## config.mk

```make
export PLATFORM = asap7
export DESIGN_NAME = ram_burst_reader_flat
export DESIGN_NICKNAME = d
export VERILOG_FILES = /design/src/rtl/ram_burst_reader_if.sv /design/src/rtl/ram_burst_reader.sv /design/src/flat_wrapper.sv
export SDC_FILE = /design/constraint.sdc
export NUM_CORES = 1
export LEC_CHECK = 0
export BUFFER_PORTS_ARGS = -buffer_cell BUFx2_ASAP7_75t_R
export CORE_ASPECT_RATIO = 0.9
export CORE_MARGIN = 1
export CORE_UTILIZATION = 45
export CORNER = BC
export CTS_BUF_LIST = BUFx4_ASAP7_75t_R BUFx8_ASAP7_75t_R
export CTS_CLUSTER_SIZE = 8
export DETAILED_ROUTE_END_ITERATION = 16
export HOLD_SLACK_MARGIN = 8.0
export MAX_ROUTING_LAYER = M5
export PLACE_DENSITY = 0.65
export SETUP_SLACK_MARGIN = 15.0
export SYNTH_ARGS = -nofsm -noshare
export SYNTH_HDL_FRONTEND = slang
export SYNTH_SLANG_ARGS = --single-unit
```

## constraint.sdc

```tcl
# times in ps, capacitances in fF
create_clock -name clk -period 260 [get_ports clk]
set_input_delay 39 -clock clk [delete_from_list [all_inputs] [get_ports clk]]
set_output_delay 39 -clock clk [all_outputs]
set_load 3 [all_outputs]
```

## src/rtl/ram_burst_reader_if.sv

```systemverilog
// Command/status, RAM read port and output stream of ram_burst_reader.
// master = burst reader side, slave = command issuer / RAM / stream sink side.
interface ram_burst_reader_if #(
    parameter int unsigned DATA_WIDTH = 32,
    parameter int unsigned ADDR_WIDTH = 10
);
    logic                  start;
    logic [ADDR_WIDTH-1:0] base_addr;
    logic [ADDR_WIDTH:0]   len;
    logic                  busy;
    logic                  done;
    logic                  ram_wea;
    logic [ADDR_WIDTH-1:0] ram_addrb;
    logic [DATA_WIDTH-1:0] ram_doutb;
    logic [DATA_WIDTH-1:0] m_data;
    logic                  m_valid;
    logic                  m_last;
    logic                  m_ready;

    modport master (
        input  start, base_addr, len, ram_wea, ram_doutb, m_ready,
        output busy, done, ram_addrb, m_data, m_valid, m_last
    );

    modport slave (
        output start, base_addr, len, ram_wea, ram_doutb, m_ready,
        input  busy, done, ram_addrb, m_data, m_valid, m_last
    );
endinterface

```

## src/rtl/ram_burst_reader.sv

```systemverilog
// Burst reader for the simple dual-port block RAM: issues reads, hides latency in a 4-entry FIFO.
// Optional running sum of streamed words via `define RAM_RD_CHECKSUM_EN (adds port sum_out).
module ram_burst_reader #(
    parameter int unsigned DATA_WIDTH  = 32,
    parameter int unsigned ADDR_WIDTH  = 10,
    parameter int unsigned DEEP_LENGTH = 1024
) (
    input  logic                  clk,
    input  logic                  rstn,
`ifdef RAM_RD_CHECKSUM_EN
    output logic [DATA_WIDTH-1:0] sum_out,
`endif
    ram_burst_reader_if.master    bus
);
    typedef enum logic [1:0] {StIdle, StRun, StDrain, StDone} state_e;

    localparam logic [ADDR_WIDTH:0]   LenOne  = (ADDR_WIDTH+1)'(1);
    localparam logic [ADDR_WIDTH-1:0] AddrOne = ADDR_WIDTH'(1);
    localparam logic [ADDR_WIDTH-1:0] AddrTop = ADDR_WIDTH'(DEEP_LENGTH - 1);

    state_e                r_state;
    logic [ADDR_WIDTH-1:0] r_addr;
    logic [ADDR_WIDTH:0]   r_len;
    logic [ADDR_WIDTH:0]   r_issued;
    logic                  r_inflight;
    logic                  r_inflight_last;
    logic [DATA_WIDTH-1:0] r_fifo_data [4];
    logic [3:0]            r_fifo_last;
    logic [1:0]            r_wr_ptr;
    logic [1:0]            r_rd_ptr;
    logic [2:0]            r_count;
    logic                  r_busy;
    logic                  r_done;
`ifdef RAM_RD_CHECKSUM_EN
    logic [DATA_WIDTH-1:0] r_sum;
`endif

    logic [2:0]            w_occ;
    logic                  w_issue;
    logic                  w_last_issue;
    logic                  w_pop;
    logic                  w_pop_last;
    logic [ADDR_WIDTH-1:0] w_next_addr;

    always_comb begin
        // FIFO entries plus the read still in the RAM pipeline; capped at 3 so 4 slots never overflow
        w_occ        = r_count + {2'b00, r_inflight};
        w_issue      = (r_state == StRun) && (r_issued < r_len) && !bus.ram_wea && (w_occ < 3'd3);
        w_last_issue = w_issue && (r_issued == (r_len - LenOne));
        w_pop        = (r_count != 3'd0) && bus.m_ready;
        w_pop_last   = w_pop && r_fifo_last[r_rd_ptr];
        w_next_addr  = (r_addr == AddrTop) ? '0 : r_addr + AddrOne;
    end

    assign bus.m_valid   = (r_count != 3'd0);
    assign bus.m_data    = r_fifo_data[r_rd_ptr];
    assign bus.m_last    = bus.m_valid & r_fifo_last[r_rd_ptr];
    assign bus.busy      = r_busy;
    assign bus.done      = r_done;
    assign bus.ram_addrb = r_addr;
`ifdef RAM_RD_CHECKSUM_EN
    assign sum_out       = r_sum;
`endif

    always_ff @(posedge clk) begin
        if (!rstn) begin
            r_state         <= StIdle;
            r_addr          <= '0;
            r_len           <= '0;
            r_issued        <= '0;
            r_inflight      <= 1'b0;
            r_inflight_last <= 1'b0;
            r_fifo_last     <= '0;
            r_wr_ptr        <= '0;
            r_rd_ptr        <= '0;
            r_count         <= '0;
            r_busy          <= 1'b0;
            r_done          <= 1'b0;
            for (int i = 0; i < 4; i++) r_fifo_data[i] <= '0;
`ifdef RAM_RD_CHECKSUM_EN
            r_sum           <= '0;
`endif
        end else begin
            r_inflight      <= w_issue;
            r_inflight_last <= w_last_issue;
            if (w_issue) begin
                r_addr   <= w_next_addr;
                r_issued <= r_issued + LenOne;
            end
            if (r_inflight) begin
                r_fifo_data[r_wr_ptr] <= bus.ram_doutb;
                r_fifo_last[r_wr_ptr] <= r_inflight_last;
                r_wr_ptr              <= r_wr_ptr + 2'd1;
            end
            if (w_pop) r_rd_ptr <= r_rd_ptr + 2'd1;
            case ({r_inflight, w_pop})
                2'b10:   r_count <= r_count + 3'd1;
                2'b01:   r_count <= r_count - 3'd1;
                default: r_count <= r_count;
            endcase
`ifdef RAM_RD_CHECKSUM_EN
            if (w_pop) r_sum <= r_sum + bus.m_data;
`endif
            unique case (r_state)
                StIdle: begin
                    if (bus.start) begin
                        r_addr   <= bus.base_addr;
                        r_len    <= bus.len;
                        r_issued <= '0;
                        r_busy   <= 1'b1;
                        r_done   <= (bus.len == '0);
                        r_state  <= (bus.len == '0) ? StDone : StRun;
`ifdef RAM_RD_CHECKSUM_EN
                        r_sum    <= '0;
`endif
                    end
                end
                StRun: begin
                    if (w_pop_last) begin
                        r_state <= StDone;
                        r_done  <= 1'b1;
                    end else if (w_last_issue) begin
                        r_state <= StDrain;
                    end
                end
                StDrain: begin
                    if (w_pop_last) begin
                        r_state <= StDone;
                        r_done  <= 1'b1;
                    end
                end
                StDone: begin
                    r_state <= StIdle;
                    r_done  <= 1'b0;
                    r_busy  <= 1'b0;
                end
                default: r_state <= StIdle;
            endcase
        end
    end
endmodule
```

## src/flat_wrapper.sv

```systemverilog
// flat-port wrapper written by rule: the top's interface ports become plain ports
module ram_burst_reader_flat 
#(
    parameter int unsigned DATA_WIDTH  = 32,
    parameter int unsigned ADDR_WIDTH  = 10,
    parameter int unsigned DEEP_LENGTH = 1024
)
  (clk, rstn, bus_start, bus_base_addr, bus_len, bus_ram_wea, bus_ram_doutb, bus_m_ready, bus_busy, bus_done, bus_ram_addrb, bus_m_data, bus_m_valid, bus_m_last);
  ram_burst_reader_if #(.DATA_WIDTH(DATA_WIDTH), .ADDR_WIDTH(ADDR_WIDTH)) bus_i ();
  input  logic clk;
  input  logic rstn;
  input wire logic [$bits(bus_i.start)-1:0] bus_start;
  input wire logic [$bits(bus_i.base_addr)-1:0] bus_base_addr;
  input wire logic [$bits(bus_i.len)-1:0] bus_len;
  input wire logic [$bits(bus_i.ram_wea)-1:0] bus_ram_wea;
  input wire logic [$bits(bus_i.ram_doutb)-1:0] bus_ram_doutb;
  input wire logic [$bits(bus_i.m_ready)-1:0] bus_m_ready;
  output wire logic [$bits(bus_i.busy)-1:0] bus_busy;
  output wire logic [$bits(bus_i.done)-1:0] bus_done;
  output wire logic [$bits(bus_i.ram_addrb)-1:0] bus_ram_addrb;
  output wire logic [$bits(bus_i.m_data)-1:0] bus_m_data;
  output wire logic [$bits(bus_i.m_valid)-1:0] bus_m_valid;
  output wire logic [$bits(bus_i.m_last)-1:0] bus_m_last;
  assign bus_i.start = bus_start;
  assign bus_i.base_addr = bus_base_addr;
  assign bus_i.len = bus_len;
  assign bus_i.ram_wea = bus_ram_wea;
  assign bus_i.ram_doutb = bus_ram_doutb;
  assign bus_i.m_ready = bus_m_ready;
  assign bus_busy = bus_i.busy;
  assign bus_done = bus_i.done;
  assign bus_ram_addrb = bus_i.ram_addrb;
  assign bus_m_data = bus_i.m_data;
  assign bus_m_valid = bus_i.m_valid;
  assign bus_m_last = bus_i.m_last;
  ram_burst_reader #(.DATA_WIDTH(DATA_WIDTH), .ADDR_WIDTH(ADDR_WIDTH), .DEEP_LENGTH(DEEP_LENGTH)) u_core (.clk(clk), .rstn(rstn), .bus(bus_i));
endmodule
```

==> results of run 1 <==
==> path summary, 6_finish.rpt <==
| kind | cells past startpoint | startpoint | to | slack, ps |
|---|---|---|---|---|
| worst max-delay path | 5 | flop | bus_m_data[6] | 2 |
| worst min-delay path | 3 | bus_len[4] | u_core.r_len[4] | 11 |
| worst max register to register | 7 | u_core.r_len[4] | u_core.r_state[0] | 21 |
| worst min register to register | 1 | u_core.bus.done | u_core.bus.done | 43 |
==> area by class of cell <==
| class | count | area, sq um |
|---|---|---|
| inverters | 170 | 7.436 |
| well taps | 120 | 3.499 |
| clock buffers | 19 | 3.178 |
| clock inverters | 13 | 1.633 |
| fillers | 1549 | 138.7 |
| multi-input cells | 704 | 68.00 |
| flip-flops and latches | 179 | 52.24 |
| repair buffers | 218 | 19.25 |
==> critical path: stages, from the launching register on <==
cell and delay, ps:
DFFHQNx3_ASAP7_75t_R 54, BUFx12f_ASAP7_75t_R 21, BUFx10_ASAP7_75t_R 23, OA211x2_ASAP7_75t_R 24
AO21x1_ASAP7_75t_R 18, BUFx3_ASAP7_75t_R 16
==> cell usage after synthesis, types with 3 or more instances <==
library cell / number / share of area
DFFHQNx1_ASAP7_75t_R: 179 / 0.39
XNOR2x2_ASAP7_75t_R: 13 / 0.016
AO21x1_ASAP7_75t_R: 210 / 0.14
OR3x1_ASAP7_75t_R: 17 / 0.011
BUFx2_ASAP7_75t_R: 85 / 0.046
AOI211x1_ASAP7_75t_R: 4 / 0.0052
OA22x2_ASAP7_75t_R: 3 / 0.0033
AOI21x1_ASAP7_75t_R: 3 / 0.0026
OR5x1_ASAP7_75t_R: 4 / 0.0035
INVx1_ASAP7_75t_R: 170 / 0.055
OA211x2_ASAP7_75t_R: 61 / 0.053
OR4x1_ASAP7_75t_R: 10 / 0.0076
OAI21x1_ASAP7_75t_R: 11 / 0.0095
NAND2x1_ASAP7_75t_R: 57 / 0.037
BUFx6f_ASAP7_75t_R: 3 / 0.0033
AND3x1_ASAP7_75t_R: 188 / 0.12
AND4x1_ASAP7_75t_R: 8 / 0.0061
XOR2x2_ASAP7_75t_R: 6 / 0.0072
NOR2x1_ASAP7_75t_R: 42 / 0.027
OA21x2_ASAP7_75t_R: 17 / 0.013
OR2x2_ASAP7_75t_R: 12 / 0.0078
AND2x2_ASAP7_75t_R: 14 / 0.0091
==> kinds of logic after synthesis <==
family	share of synthesized area
DFF	0.3883
AOI/OAI and AO/OA	0.2376
and+or+nand+nor	0.2422
buffers and inverters	0.1060
adders and majority gates	0.001952
xor gates and xnor gates	0.02397
==> sequential cells by signal, indices dropped and copies added, names as in the netlist, named ones only <==
name                    flops
u_core.r_inflight           1
u_core.r_state              2
u_core.r_inflight_last      1
u_core.r_issued            11
u_core.bus.busy             1
u_core.r_fifo_last          4
u_core.r_fifo_data        128
u_core.r_wr_ptr             2
u_core.r_rd_ptr             2
u_core.bus.done             1
u_core.r_count              3
u_core.r_len               11
u_core.bus.ram_addrb       10
==> repair_timing <==
action	in CTS	in global routing
cloned	4	3
resized for setup	23	29
endpoints found under the setup margin	32	34
setup buffers	2	2
pin swaps	4	3
hold buffers	42	10
hold endpoints to repair	69	12
==> per-layer routing <==
layer  routed length (um)  vias to the layer above
M4                    286                       67
M7                      0                        -
M3                   1381                      628
M5                     54                        0
M1                      -                     4150
M6                      0                        0
M2                   1323                     5636
==> power groups by stage <==
stage / Combinational, mW / Sequential [mW] / Clock, mW
floorplan: 0.393 / 1.16 / 0
global placement: 0.481 / 1.16 / 0
detailed placement: 0.483 / 1.16 / 0
CTS: 0.508 / 1.12 / 0.772
global route: 0.542 / 1.12 / 0.801
finish: 0.520 / 1.12 / 0.766
==> insert_results.sql, run 1 <==
INSERT INTO impl_metrics (metric_group, metric, value, unit) VALUES
('run_status', 'run_status', 'finished clean', ''),
('grt', 'grt.total_usage', '0.1247', ''),
('grt', 'grt_pass1_wl', '4640', 'um'),
('critical_path', 'worst_setup_path_end_kind', 'primary output', ''),
('placement', 'dp_hpwl', '1868', 'um'),
('sta', 'maxSlewViolCount', '0', ''),
('power', 'clkPwrFrac', '0.318', ''),
('sta', 'worst-slew-pin-transition', '127.2', 'ps'),
('final_layout', 'num_antenna_cells', '0', ''),
('detailed_routing', 'drcViolationCount', '0', ''),
('flow_run', 'max_cap_violations', '0', ''),
('yosys', 'synth_nets', '1200', ''),
('placement', 'dpl_worst_slack', '16.62', 'ps'),
('yosys', 'synth-warning-count', '1', ''),
('min_path', 'hp-class', 'in2reg', ''),
('power', 'power.static_leakage', '113.0', 'nW'),
('sta', 'setup_viol', '0', ''),
('die', 'core-area', '293.9', 'sq um'),
('sta', 'final.hold.worst_slack', '10.95', 'ps'),
('power', 'fin_total_pwr', '2.407', 'mW'),
('final_layout', 'num-nets-final', '1348', ''),
('power', 'internal_cell_power', '1.680', 'mW'),
('sta', 'layout_worst_path_cycle_share', '0.9922', ''),
('die', 'top_level_ports', '104', ''),
('detailed_routing', 'postRouteAntennaNets', '0', ''),
('cts', 'cts_sinks', '179', ''),
('cts', 'cts_tree', 'done', ''),
('power', 'power.share.combinational', '0.216', ''),
('cts', 'clockBufferDepth', '2', ''),
('detailed_routing', 'avg_vias_per_cell', '7.365', ''),
('yosys', 'synth_cell_types', '37', ''),
('final_layout', 'postLayoutCoreUtil', '0.5281', ''),
('final_layout', 'post_route_cells_drive_above_1_share', '0.2962', ''),
('placement', 'placedInstanceArea', '143.6', 'sq um'),
('yosys', 'post_synth.cell_area_avg', '0.1177', 'sq um'),
('placement', 'globalplace.congestion', '0.5914', ''),
('die', 'die-height', '18.40', 'um'),
('yosys', 'synth_area', '134.4', 'sq um'),
('cts', 'clock_pin_slew_of_the_registers_on_the_worst_case_setup_and_hold_paths', '17', 'ps'),
('critical_path', 'crit_path_max_fanout', '12', ''),
('cts', 'cts_root_buf', 'BUFx4_ASAP7_75t_R', ''),
('cts', 'worst_skew_pair.late_latency', '61', 'ps'),
('sta', 'timing.slew.headroom', '0.6025', ''),
('final_layout', 'final_cell_mix', 'AO21x1_ASAP7_75t_R (210), AND3x1_ASAP7_75t_R (188), DFFHQNx1_ASAP7_75t_R (177)', ''),
('yosys', 'synthCells', '1142', ''),
('cts', 'numCtsBuffers', '17', ''),
('die', 'placementRows', '60', ''),
('sta', 'final.setup.worst_slack', '2.035', 'ps'),
('detailed_routing', 'drt_first_iter_violations', '386', ''),
('placement', 'port_buffers', '103', ''),
('power', 'peakVddDrop', '6.521', 'mV'),
('power', 'p_switching', '0.7277', 'mW'),
('yosys', 'most_used_flip_flop_cell_after_synthesis', 'DFFHQNx1_ASAP7_75t_R', ''),
('die', 'design.die.area', '371.9', 'sq um'),
('final_layout', 'final-instance-count-excl-fill', '1423', ''),
('grt', 'global_route.usage.m2', '0.2523', ''),
('placement', 'placed_cells_incl_taps', '1328', ''),
('critical_path', 'criticalPathCategory', 'reg2out', ''),
('sta', 'setup_total_negative_slack', '0', 'ps'),
('sta', 'unrepaired_setup_endpoints_after_global_routing', 'yes', ''),
('critical_path', 'timing.critical_path.from_type', 'flop', ''),
('critical_path', 'worstPathArrival', '219', 'ps'),
('detailed_routing', 'num_vias', '10481', ''),
('yosys', 'postSynthRegisterBits', '179', ''),
('die', 'die_width', '20.22', 'um'),
('yosys', 'sequential_to_total_area_share_from_yosys_stat', '0.3883', ''),
('detailed_routing', 'drt_pass1_iterations', '4', ''),
('cts', 'clock_tree.htree_level_count', '4', ''),
('grt', 'grt_busiest_layer', 'M2', ''),
('detailed_routing', 'routed_wire_length_per_instance', '2.141', 'um'),
('final_layout', 'flow.area_growth_from_synthesis', '15.48', '%');
(Power assumes the default switching activity.)
==> run 2: changes to the inputs <==
--- a/config.mk
+++ b/config.mk
@@ -8,14 +8,12 @@
 export BUFFER_PORTS_ARGS = -buffer_cell BUFx2_ASAP7_75t_R
 export CORE_ASPECT_RATIO = 0.9
 export CORE_MARGIN = 1
-export CORE_UTILIZATION = 45
+export CORE_UTILIZATION = 40
 export CORNER = BC
-export CTS_BUF_LIST = BUFx4_ASAP7_75t_R BUFx8_ASAP7_75t_R
 export CTS_CLUSTER_SIZE = 8
 export DETAILED_ROUTE_END_ITERATION = 16
 export HOLD_SLACK_MARGIN = 8.0
 export MAX_ROUTING_LAYER = M5
-export PLACE_DENSITY = 0.65
 export SETUP_SLACK_MARGIN = 15.0
 export SYNTH_ARGS = -nofsm -noshare
 export SYNTH_HDL_FRONTEND = slang
==> run 2 against run 1 <==
  * The flow now finishes with violations (negative setup slack)
  * Via count is 0.94% lower
  * Clock power is 25% higher
  * Flip-flop and latch count stayed put
  * First-iteration DRC count is 27% lower
  * Worst setup slack worse by 7.3 ps
  * Design area is 2.0% higher
  * Register-to-register slack better by 3 ps
  * Sequential share of layout area is 0.68 points lower
  * Total power is 8.8% higher
  * Clock-buffer cell count stayed put
  * Combinational power is 3% higher
==> insert_results.sql, run 2 (synthesized netlist as in run 1, its figures left out) <==
INSERT INTO impl_metrics (metric_group, metric, value, unit) VALUES
('run_status', 'run_status', 'finished with violations', ''),
('run_status', 'failing_checks', 'negative setup slack', ''),
('power', 'internal_cell_power', '1.846', 'mW'),
('sta', 'hold_viol', '0', ''),
('sta', 'timing.fmax', '3.770', 'GHz'),
('power', 'clkPwrFrac', '0.367', ''),
('sta', 'unrepaired_setup_endpoints_after_global_routing', 'yes', ''),
('placement', 'port_buffers', '103', ''),
('power', 'power.static_leakage', '116.5', 'nW'),
('cts', 'clock_tree.htree_level_count', '4', ''),
('final_layout', 'top_regs', 'u_core.r_fifo_data (128), u_core.r_issued (11), u_core.r_len (11)', ''),
('grt', 'grt_start_max_net_pins', '49', ''),
('final_layout', 'final_cell_mix', 'AO21x1_ASAP7_75t_R (210), AND3x1_ASAP7_75t_R (188), DFFHQNx1_ASAP7_75t_R (177)', ''),
('detailed_routing', 'routed_wire_length_per_instance', '2.175', 'um'),
('detailed_routing', 'wl_m3', '1437', 'um'),
('detailed_routing', 'drcViolationCount', '0', ''),
('detailed_routing', 'top_layer', 'M5', ''),
('die', 'top_level_ports', '104', ''),
('sta', 'finalClockSkew', '9.258', 'ps'),
('power', 'pwr_density_cell', '16530', 'nW/um^2'),
('sta', 'timing.slew.headroom', '0.7146', ''),
('sta', 'maxSlewViolCount', '0', ''),
('power', 'peakVddDrop', '6.080', 'mV'),
('cts', 'cts_sinks', '179', ''),
('grt', 'grt.total_usage', '0.1155', ''),
('min_path', 'hp-class', 'in2reg', ''),
('grt', 'grt_pass1_vias', '9302', ''),
('power', 'fraction_of_power_consumed_by_sequential_logic', '0.430', ''),
('final_layout', 'num_antenna_cells', '0', ''),
('critical_path', 'crit_path_max_fanout', '8', ''),
('cts', 'worst_skew_pair.late_latency', '67', 'ps'),
('die', 'design.die.area', '413.5', 'sq um'),
('final_layout', 'nFillCells', '1731', ''),
('power', 'netSwitchingFraction', '0.2947', ''),
('die', 'die_width', '21.32', 'um'),
('grt', 'grt_overflow_total', '0', ''),
('die', 'initial_core_util', '0.4035', ''),
('detailed_routing', 'm4_wirelength', '235', 'um'),
('power', 'p_switching', '0.7716', 'mW'),
('detailed_routing', 'detail_route.wirelength', '3136', 'um'),
('flow_run', 'max_cap_violations', '0', ''),
('detailed_routing', 'drt-m2-wl', '1405', 'um'),
('sta', 'worst-slew-pin-transition', '91.33', 'ps'),
('sta', 'final.hold.worst_slack', '11.86', 'ps'),
('die', 'placementRows', '64', ''),
('grt', 'grt_pass1_wl', '4765', 'um'),
('detailed_routing', 'drt_pass1_iterations', '4', ''),
('cts', 'clock_pin_slew_of_the_registers_on_the_worst_case_setup_and_hold_paths', '15', 'ps'),
('final_layout', 'num-nets-final', '1359', ''),
('sta', 'setup_viol', '17', ''),
('critical_path', 'criticalPathCategory', 'reg2out', ''),
('cts', 'clockBufferDepth', '2', ''),
('power', 'power.share.combinational', '0.203', ''),
('detailed_routing', 'avg_vias_per_cell', '7.200', ''),
('placement', 'globalplace.congestion', '0.5945', ''),
('detailed_routing', 'drt_first_iter_violations', '282', ''),
('critical_path', 'worst_setup_path_end_kind', 'primary output', ''),
('sta', 'layout_worst_path_cycle_share', '1.020', ''),
('final_layout', 'flow.area_growth_from_synthesis', '17.84', '%'),
('sta', 'setup_total_negative_slack', '-40.75', 'ps'),
('final_layout', 'top_register', 'u_core.r_fifo_data', ''),
('final_layout', 'post_route_cells_drive_above_1_share', '0.3037', ''),
('cts', 'numCtsBuffers', '17', ''),
('sta', 'final.setup.worst_slack', '-5.263', 'ps'),
('detailed_routing', 'postRouteAntennaNets', '0', ''),
('final_layout', 'largest_reg_flops', '128', ''),
('final_layout', 'commonest_non_fill_non_tap_cell_in_the_layout', 'AO21x1_ASAP7_75t_R', ''),
('die', 'die-height', '19.39', 'um'),
('placement', 'dp_hpwl', '1932', 'um'),
('cts', 'cts_root_buf', 'BUFx4_ASAP7_75t_R', ''),
('critical_path', 'worst-endpoint-required', '221', 'ps'),
('detailed_routing', 'num_vias', '10382', ''),
('critical_path', 'worstPathArrival', '226', 'ps'),
('critical_path', 'timing.critical_path.from_type', 'flop', ''),
('die', 'core-area', '333.1', 'sq um'),
('sta', 'post-route-min-period', '265.3', 'ps'),
('cts', 'cts_tree', 'done', '');
-- run 2: changes by cell type in the layout (fill, tap and decap cells not counted), sizes merged --
cell     delta
BUF        +11
CKINVDC     +1
INV         -1
-- run 2: power groups by stage --
stage / Clock [mW] / Combinational [mW] / Sequential (mW)
after CTS: 0.968 / 0.512 / 1.13
final: 0.960 / 0.533 / 1.13
after global routing: 1.00 / 0.556 / 1.13
after floorplan: 0 / 0.393 / 1.16
after global placement: 0 / 0.479 / 1.16
after detailed placement: 0 / 0.479 / 1.16
-- run 2: timing repair --
action | 4_1_cts | 5_1_grt
hold endpoints to repair | 148 | 0
resized for setup | 29 | 25
pin swaps | 1 | 10
gates cloned | 2 | 5
hold buffers | 67 | 0
setup endpoints to repair | 33 | 36
setup buffers | 4 | 6
-- run 2: routing by layer --
| layer | track usage | up-vias |
|---|---|---|
| M7 | - | - |
| M1 | - | 4173 |
| M6 | - | 0 |
| M5 | 0.01626 | 0 |
| M4 | 0.02128 | 67 |
| M3 | 0.1672 | 514 |
| M2 | 0.2286 | 5628 |
-- run 2: area by class of cell --
class	count	area, sq um	share of cell area
Timing Repair Buffer	229	20.66	0.1304
Sequential cell	179	52.24	0.3298
Inverter	170	7.450	0.04703
Tap cell	128	3.732	0.02356
Multi-Input combinational cell	704	68.12	0.4300
Clock buffer	19	4.243	0.02678
Clock inverter	13	1.968	0.01243
-- run 2: final timing paths --
kind,slack (ps),cells past startpoint,to,start
worst max-delay path,-5,6,bus_m_data[22],flop
worst min-delay path,12,4,u_core.bus.ram_addrb[6],bus_base_addr[6]
worst max register to register,24,8,u_core.r_issued[4],u_core.r_inflight
worst min register to register,44,1,u_core.bus.done,u_core.bus.done
-- run 2: critical path, cell delays in order, from the launching register on --
cell and delay, ps:
DFFHQNx3_ASAP7_75t_R 54, BUFx6f_ASAP7_75t_R 19, BUFx12f_ASAP7_75t_R 14, BUFx16f_ASAP7_75t_R 16, OA211x2_ASAP7_75t_R 22, AO21x1_ASAP7_75t_R 18
BUFx3_ASAP7_75t_R 16
-- run 2: metrics by stage --
step | power, mW | std cells | setup slack, ps | util | area [sq um]
3_3_place_gp | 1.640 | 1326 | 19.43 | 0.4305 | 143.4
3_5_place_dp | 1.641 | 1326 | 16.31 | 0.4305 | 143.4
2_1_floorplan | 1.552 | 1142 | 25.41 | - | 134.4
4_1_cts | 2.607 | 1431 | -8.133 | 0.4680 | 155.9
5_1_grt | 2.682 | 1442 | -12.89 | 0.4755 | 158.4
6_report | 2.618 | 1442 | -5.263 | 0.4755 | 158.4
==> run 3: changes to the inputs <==
--- a/config.mk
+++ b/config.mk
@@ -10,6 +10,7 @@
 export CORE_MARGIN = 1
 export CORE_UTILIZATION = 40
 export CORNER = BC
+export CTS_BUF_LIST = BUFx4_ASAP7_75t_R BUFx8_ASAP7_75t_R
 export CTS_CLUSTER_SIZE = 8
 export DETAILED_ROUTE_END_ITERATION = 16
 export HOLD_SLACK_MARGIN = 8.0
==> run 3 against run 2 <==
  * The run still ends with negative setup slack unresolved
  * First-iteration DRC count rose by 5.7%
  * Worst setup slack improved by 1.0 ps
  * Cell count fell by 0.55%
  * Sequential share of layout area rose by 0.33 points
  * Design area fell by 0.99%
  * Wire length rose by 0.19%
  * Critical path type unchanged
  * Largest cell class unchanged
  * Largest power group unchanged
  * Highest routed layer unchanged
==> insert_results.sql, run 3 (synthesized netlist as in run 1, its figures left out) <==
INSERT INTO impl_metrics (metric_group, metric, value, unit) VALUES
('placement', 'dp_hpwl', '1932', 'um'),
('sta', 'hold_viol', '0', ''),
('critical_path', 'critical-path-top-cell-by-count', 'BUFx6f_ASAP7_75t_R', ''),
('critical_path', 'critical-path-slowest-cell', 'DFFHQNx3_ASAP7_75t_R', ''),
('die', 'top_level_ports', '104', ''),
('critical_path', 'worst_setup_path_end_kind', 'primary output', ''),
('detailed_routing', 'routed_wire_length_per_instance', '2.191', 'um'),
('sta', 'layout_worst_path_cycle_share', '1.016', ''),
('final_layout', 'num-nets-final', '1351', ''),
('sta', 'timing.slew.headroom', '0.6976', ''),
('critical_path', 'worstPathArrival', '225', 'ps'),
('sta', 'finalClockSkew', '7.536', 'ps'),
('sta', 'worst-slew-pin-transition', '96.77', 'ps'),
('final_layout', 'final-instance-count-excl-fill', '1434', ''),
('cts', 'cts_tree', 'done', ''),
('detailed_routing', 'postRouteAntennaNets', '0', ''),
('critical_path', 'worst-endpoint-required', '221', 'ps'),
('cts', 'numCtsBuffers', '17', ''),
('cts', 'clockBufferDepth', '2', ''),
('placement', 'globalplace.congestion', '0.5945', ''),
('final_layout', 'final_cell_mix', 'AO21x1_ASAP7_75t_R (210), AND3x1_ASAP7_75t_R (188), DFFHQNx1_ASAP7_75t_R (177)', ''),
('critical_path', 'reg2regPathDepth', '9', ''),
('critical_path', 'rr_endpoint', 'u_core.bus.ram_addrb[7]', ''),
('final_layout', 'num_antenna_cells', '0', ''),
('critical_path', 'endpoint', 'bus_m_data[17]', ''),
('power', 'pwr_density_cell', '15480', 'nW/um^2'),
('final_layout', 'post_route_cells_drive_above_1_share', '0.2986', ''),
('die', 'die_width', '21.32', 'um'),
('grt', 'grt.total_usage', '0.1148', ''),
('cts', 'clock_tree.htree_level_count', '4', ''),
('critical_path', 'criticalPathCategory', 'reg2out', ''),
('power', 'power.static_leakage', '115.4', 'nW'),
('final_layout', 'nFillCells', '1738', ''),
('min_path', 'hp-class', 'in2reg', ''),
('cts', 'cts_sinks', '179', ''),
('detailed_routing', 'wl_m3', '1435', 'um'),
('final_layout', 'postLayoutCoreUtil', '0.4708', ''),
('critical_path', 'critical_path.max_stage_delay', '54', 'ps'),
('flow_run', 'max_cap_violations', '0', ''),
('detailed_routing', 'drcViolationCount', '0', ''),
('sta', 'final.setup.worst_slack', '-4.255', 'ps'),
('sta', 'setup_viol', '16', ''),
('final_layout', 'seqCellArea', '52.24', 'sq um'),
('placement', 'dpl_worst_slack', '16.31', 'ps'),
('die', 'core-area', '333.1', 'sq um'),
('sta', 'timing.fmax', '3.784', 'GHz'),
('power', 'peakVddDrop', '4.484', 'mV'),
('grt', 'grt_start_max_net_pins', '49', ''),
('final_layout', 'top_register', 'u_core.r_fifo_data', ''),
('cts', 'clock_pin_slew_of_the_registers_on_the_worst_case_setup_and_hold_paths', '17', 'ps'),
('sta', 'unrepaired_setup_endpoints_after_global_routing', 'yes', ''),
('grt', 'grt_pass1_wl', '4733', 'um'),
('power', 'fin_total_pwr', '2.428', 'mW'),
('final_layout', 'flow.area_growth_from_synthesis', '16.67', '%'),
('detailed_routing', 'detail_route.wirelength', '3142', 'um'),
('cts', 'worst_skew_pair.late_latency', '63', 'ps'),
('cts', 'cts_root_buf', 'BUFx4_ASAP7_75t_R', ''),
('critical_path', 'reg2reg_slack', '24', 'ps'),
('final_layout', 'largest_reg_flops', '128', ''),
('die', 'placementRows', '64', ''),
('sta', 'maxSlewViolCount', '0', ''),
('detailed_routing', 'drt_pass1_iterations', '4', ''),
('critical_path', 'cp_cell_sequence', 'BUFx6f -> BUFx6f -> BUFx10 -> OA211x2 -> AO21x1 -> BUFx3', ''),
('sta', 'post-route-min-period', '264.3', 'ps'),
('die', 'design.die.area', '413.5', 'sq um'),
('detailed_routing', 'num_vias', '10459', ''),
('detailed_routing', 'avg_vias_per_cell', '7.294', ''),
('die', 'die-height', '19.39', 'um'),
('final_layout', 'multiInputGateArea', '68.06', 'sq um'),
('critical_path', 'crit_path_max_fanout', '8', ''),
('placement', 'placed_cells_incl_taps', '1326', ''),
('grt', 'grt_pass1_vias', '9217', ''),
('detailed_routing', 'm4_wirelength', '248', 'um'),
('critical_path', 'timing.critical_path.from_type', 'flop', ''),
('die', 'initial_core_util', '0.4035', ''),
('final_layout', 'top_regs', 'u_core.r_fifo_data (128), u_core.r_issued (11), u_core.r_len (11)', ''),
('placement', 'port_buffers', '103', ''),
('grt', 'grt_overflow_total', '0', ''),
('run_status', 'failing_checks', 'negative setup slack', ''),
('detailed_routing', 'drt-m2-wl', '1400', 'um'),
('critical_path', 'worstReg2RegStart', 'u_core.r_len[0]', ''),
('detailed_routing', 'drt_first_iter_violations', '298', ''),
('run_status', 'run_status', 'finished with violations', ''),
('final_layout', 'commonest_non_fill_non_tap_cell_in_the_layout', 'AO21x1_ASAP7_75t_R', '');
run 3: changes by cell type in the layout (fill, tap and decap cells not counted):
cell	previous run	this run
BUFx8_ASAP7_75t_R	0	16
BUFx10_ASAP7_75t_R	17	2
BUFx2_ASAP7_75t_R	141	131
BUFx24_ASAP7_75t_R	3	1
BUFx6f_ASAP7_75t_R	11	13
INVx4_ASAP7_75t_R	0	2
BUFx4f_ASAP7_75t_R	2	1
NOR2x1_ASAP7_75t_R	41	42
NOR2x2_ASAP7_75t_R	1	0
run 3: layout make-up:
| cell class | count | area share |
|---|---|---|
| clock buffer | 17 | 0.01850 |
| inverter | 170 | 0.04750 |
| sequential | 179 | 0.3331 |
| tap | 128 | 0.02380 |
| timing repair buffer | 221 | 0.1295 |
| multi-input combinational | 704 | 0.4339 |
| clock inverter | 15 | 0.01367 |
run 3: worst max-delay path, delay by kind of cell, from the launching register on:
family | cells | cell delay (ps)
buf+inv | 4 | 67
flops | 1 | 54
compound gates | 2 | 40
run 3: through the flow:
stage               TNS [ps]  area, sq um  hold slack [ps]
global route          -203.7        156.8            8.364
finish                -35.30        156.8            10.67
global placement           0        143.4            43.84
CTS                   -72.25        153.5            8.052
detailed placement         0        143.4            43.63
floorplan                  0        134.4            40.54
run 3: repair_timing:
| item | CTS | global route |
|---|---|---|
| hold buffers | 52 | 6 |
| gates resized for setup | 29 | 30 |
| setup buffers | 2 | 7 |
| hold endpoints to repair | 100 | 6 |
| pin swaps | 0 | 8 |
| setup endpoints to repair | 33 | 36 |
| gates cloned | 2 | 7 |
run 3: power breakdown:
group	leakage, nW	switching (mW)	internal (mW)
Clock	3.71	0.439	0.333
Combinational	82.1	0.282	0.251
Sequential	29.6	0.0350	1.09
run 3: metal layers:
layer  global-route usage  up-vias  share of wire
M6                      -        0              0
M7                      -        -              0
M4                0.02156       64          0.079
M1                      -     4157              -
M5                0.01693        0          0.018
M2                 0.2281     5718           0.45
M3                 0.1647      520           0.46
run 3: worst min path at each step:
stage	to	cells after the start	slack (ps)	from
2_1_floorplan	u_core.bus.done	1	41	u_core.bus.done
3_3_place_gp	u_core.bus.done	1	44	u_core.bus.done
3_5_place_dp	u_core.bus.done	1	44	u_core.bus.done
4_1_cts	u_core.r_fifo_data[1][7]	3	8	bus_ram_doutb[7]
5_1_grt	u_core.r_len[2]	3	8	bus_len[2]
6_report	u_core.r_fifo_data[0][17]	3	11	bus_ram_doutb[17]
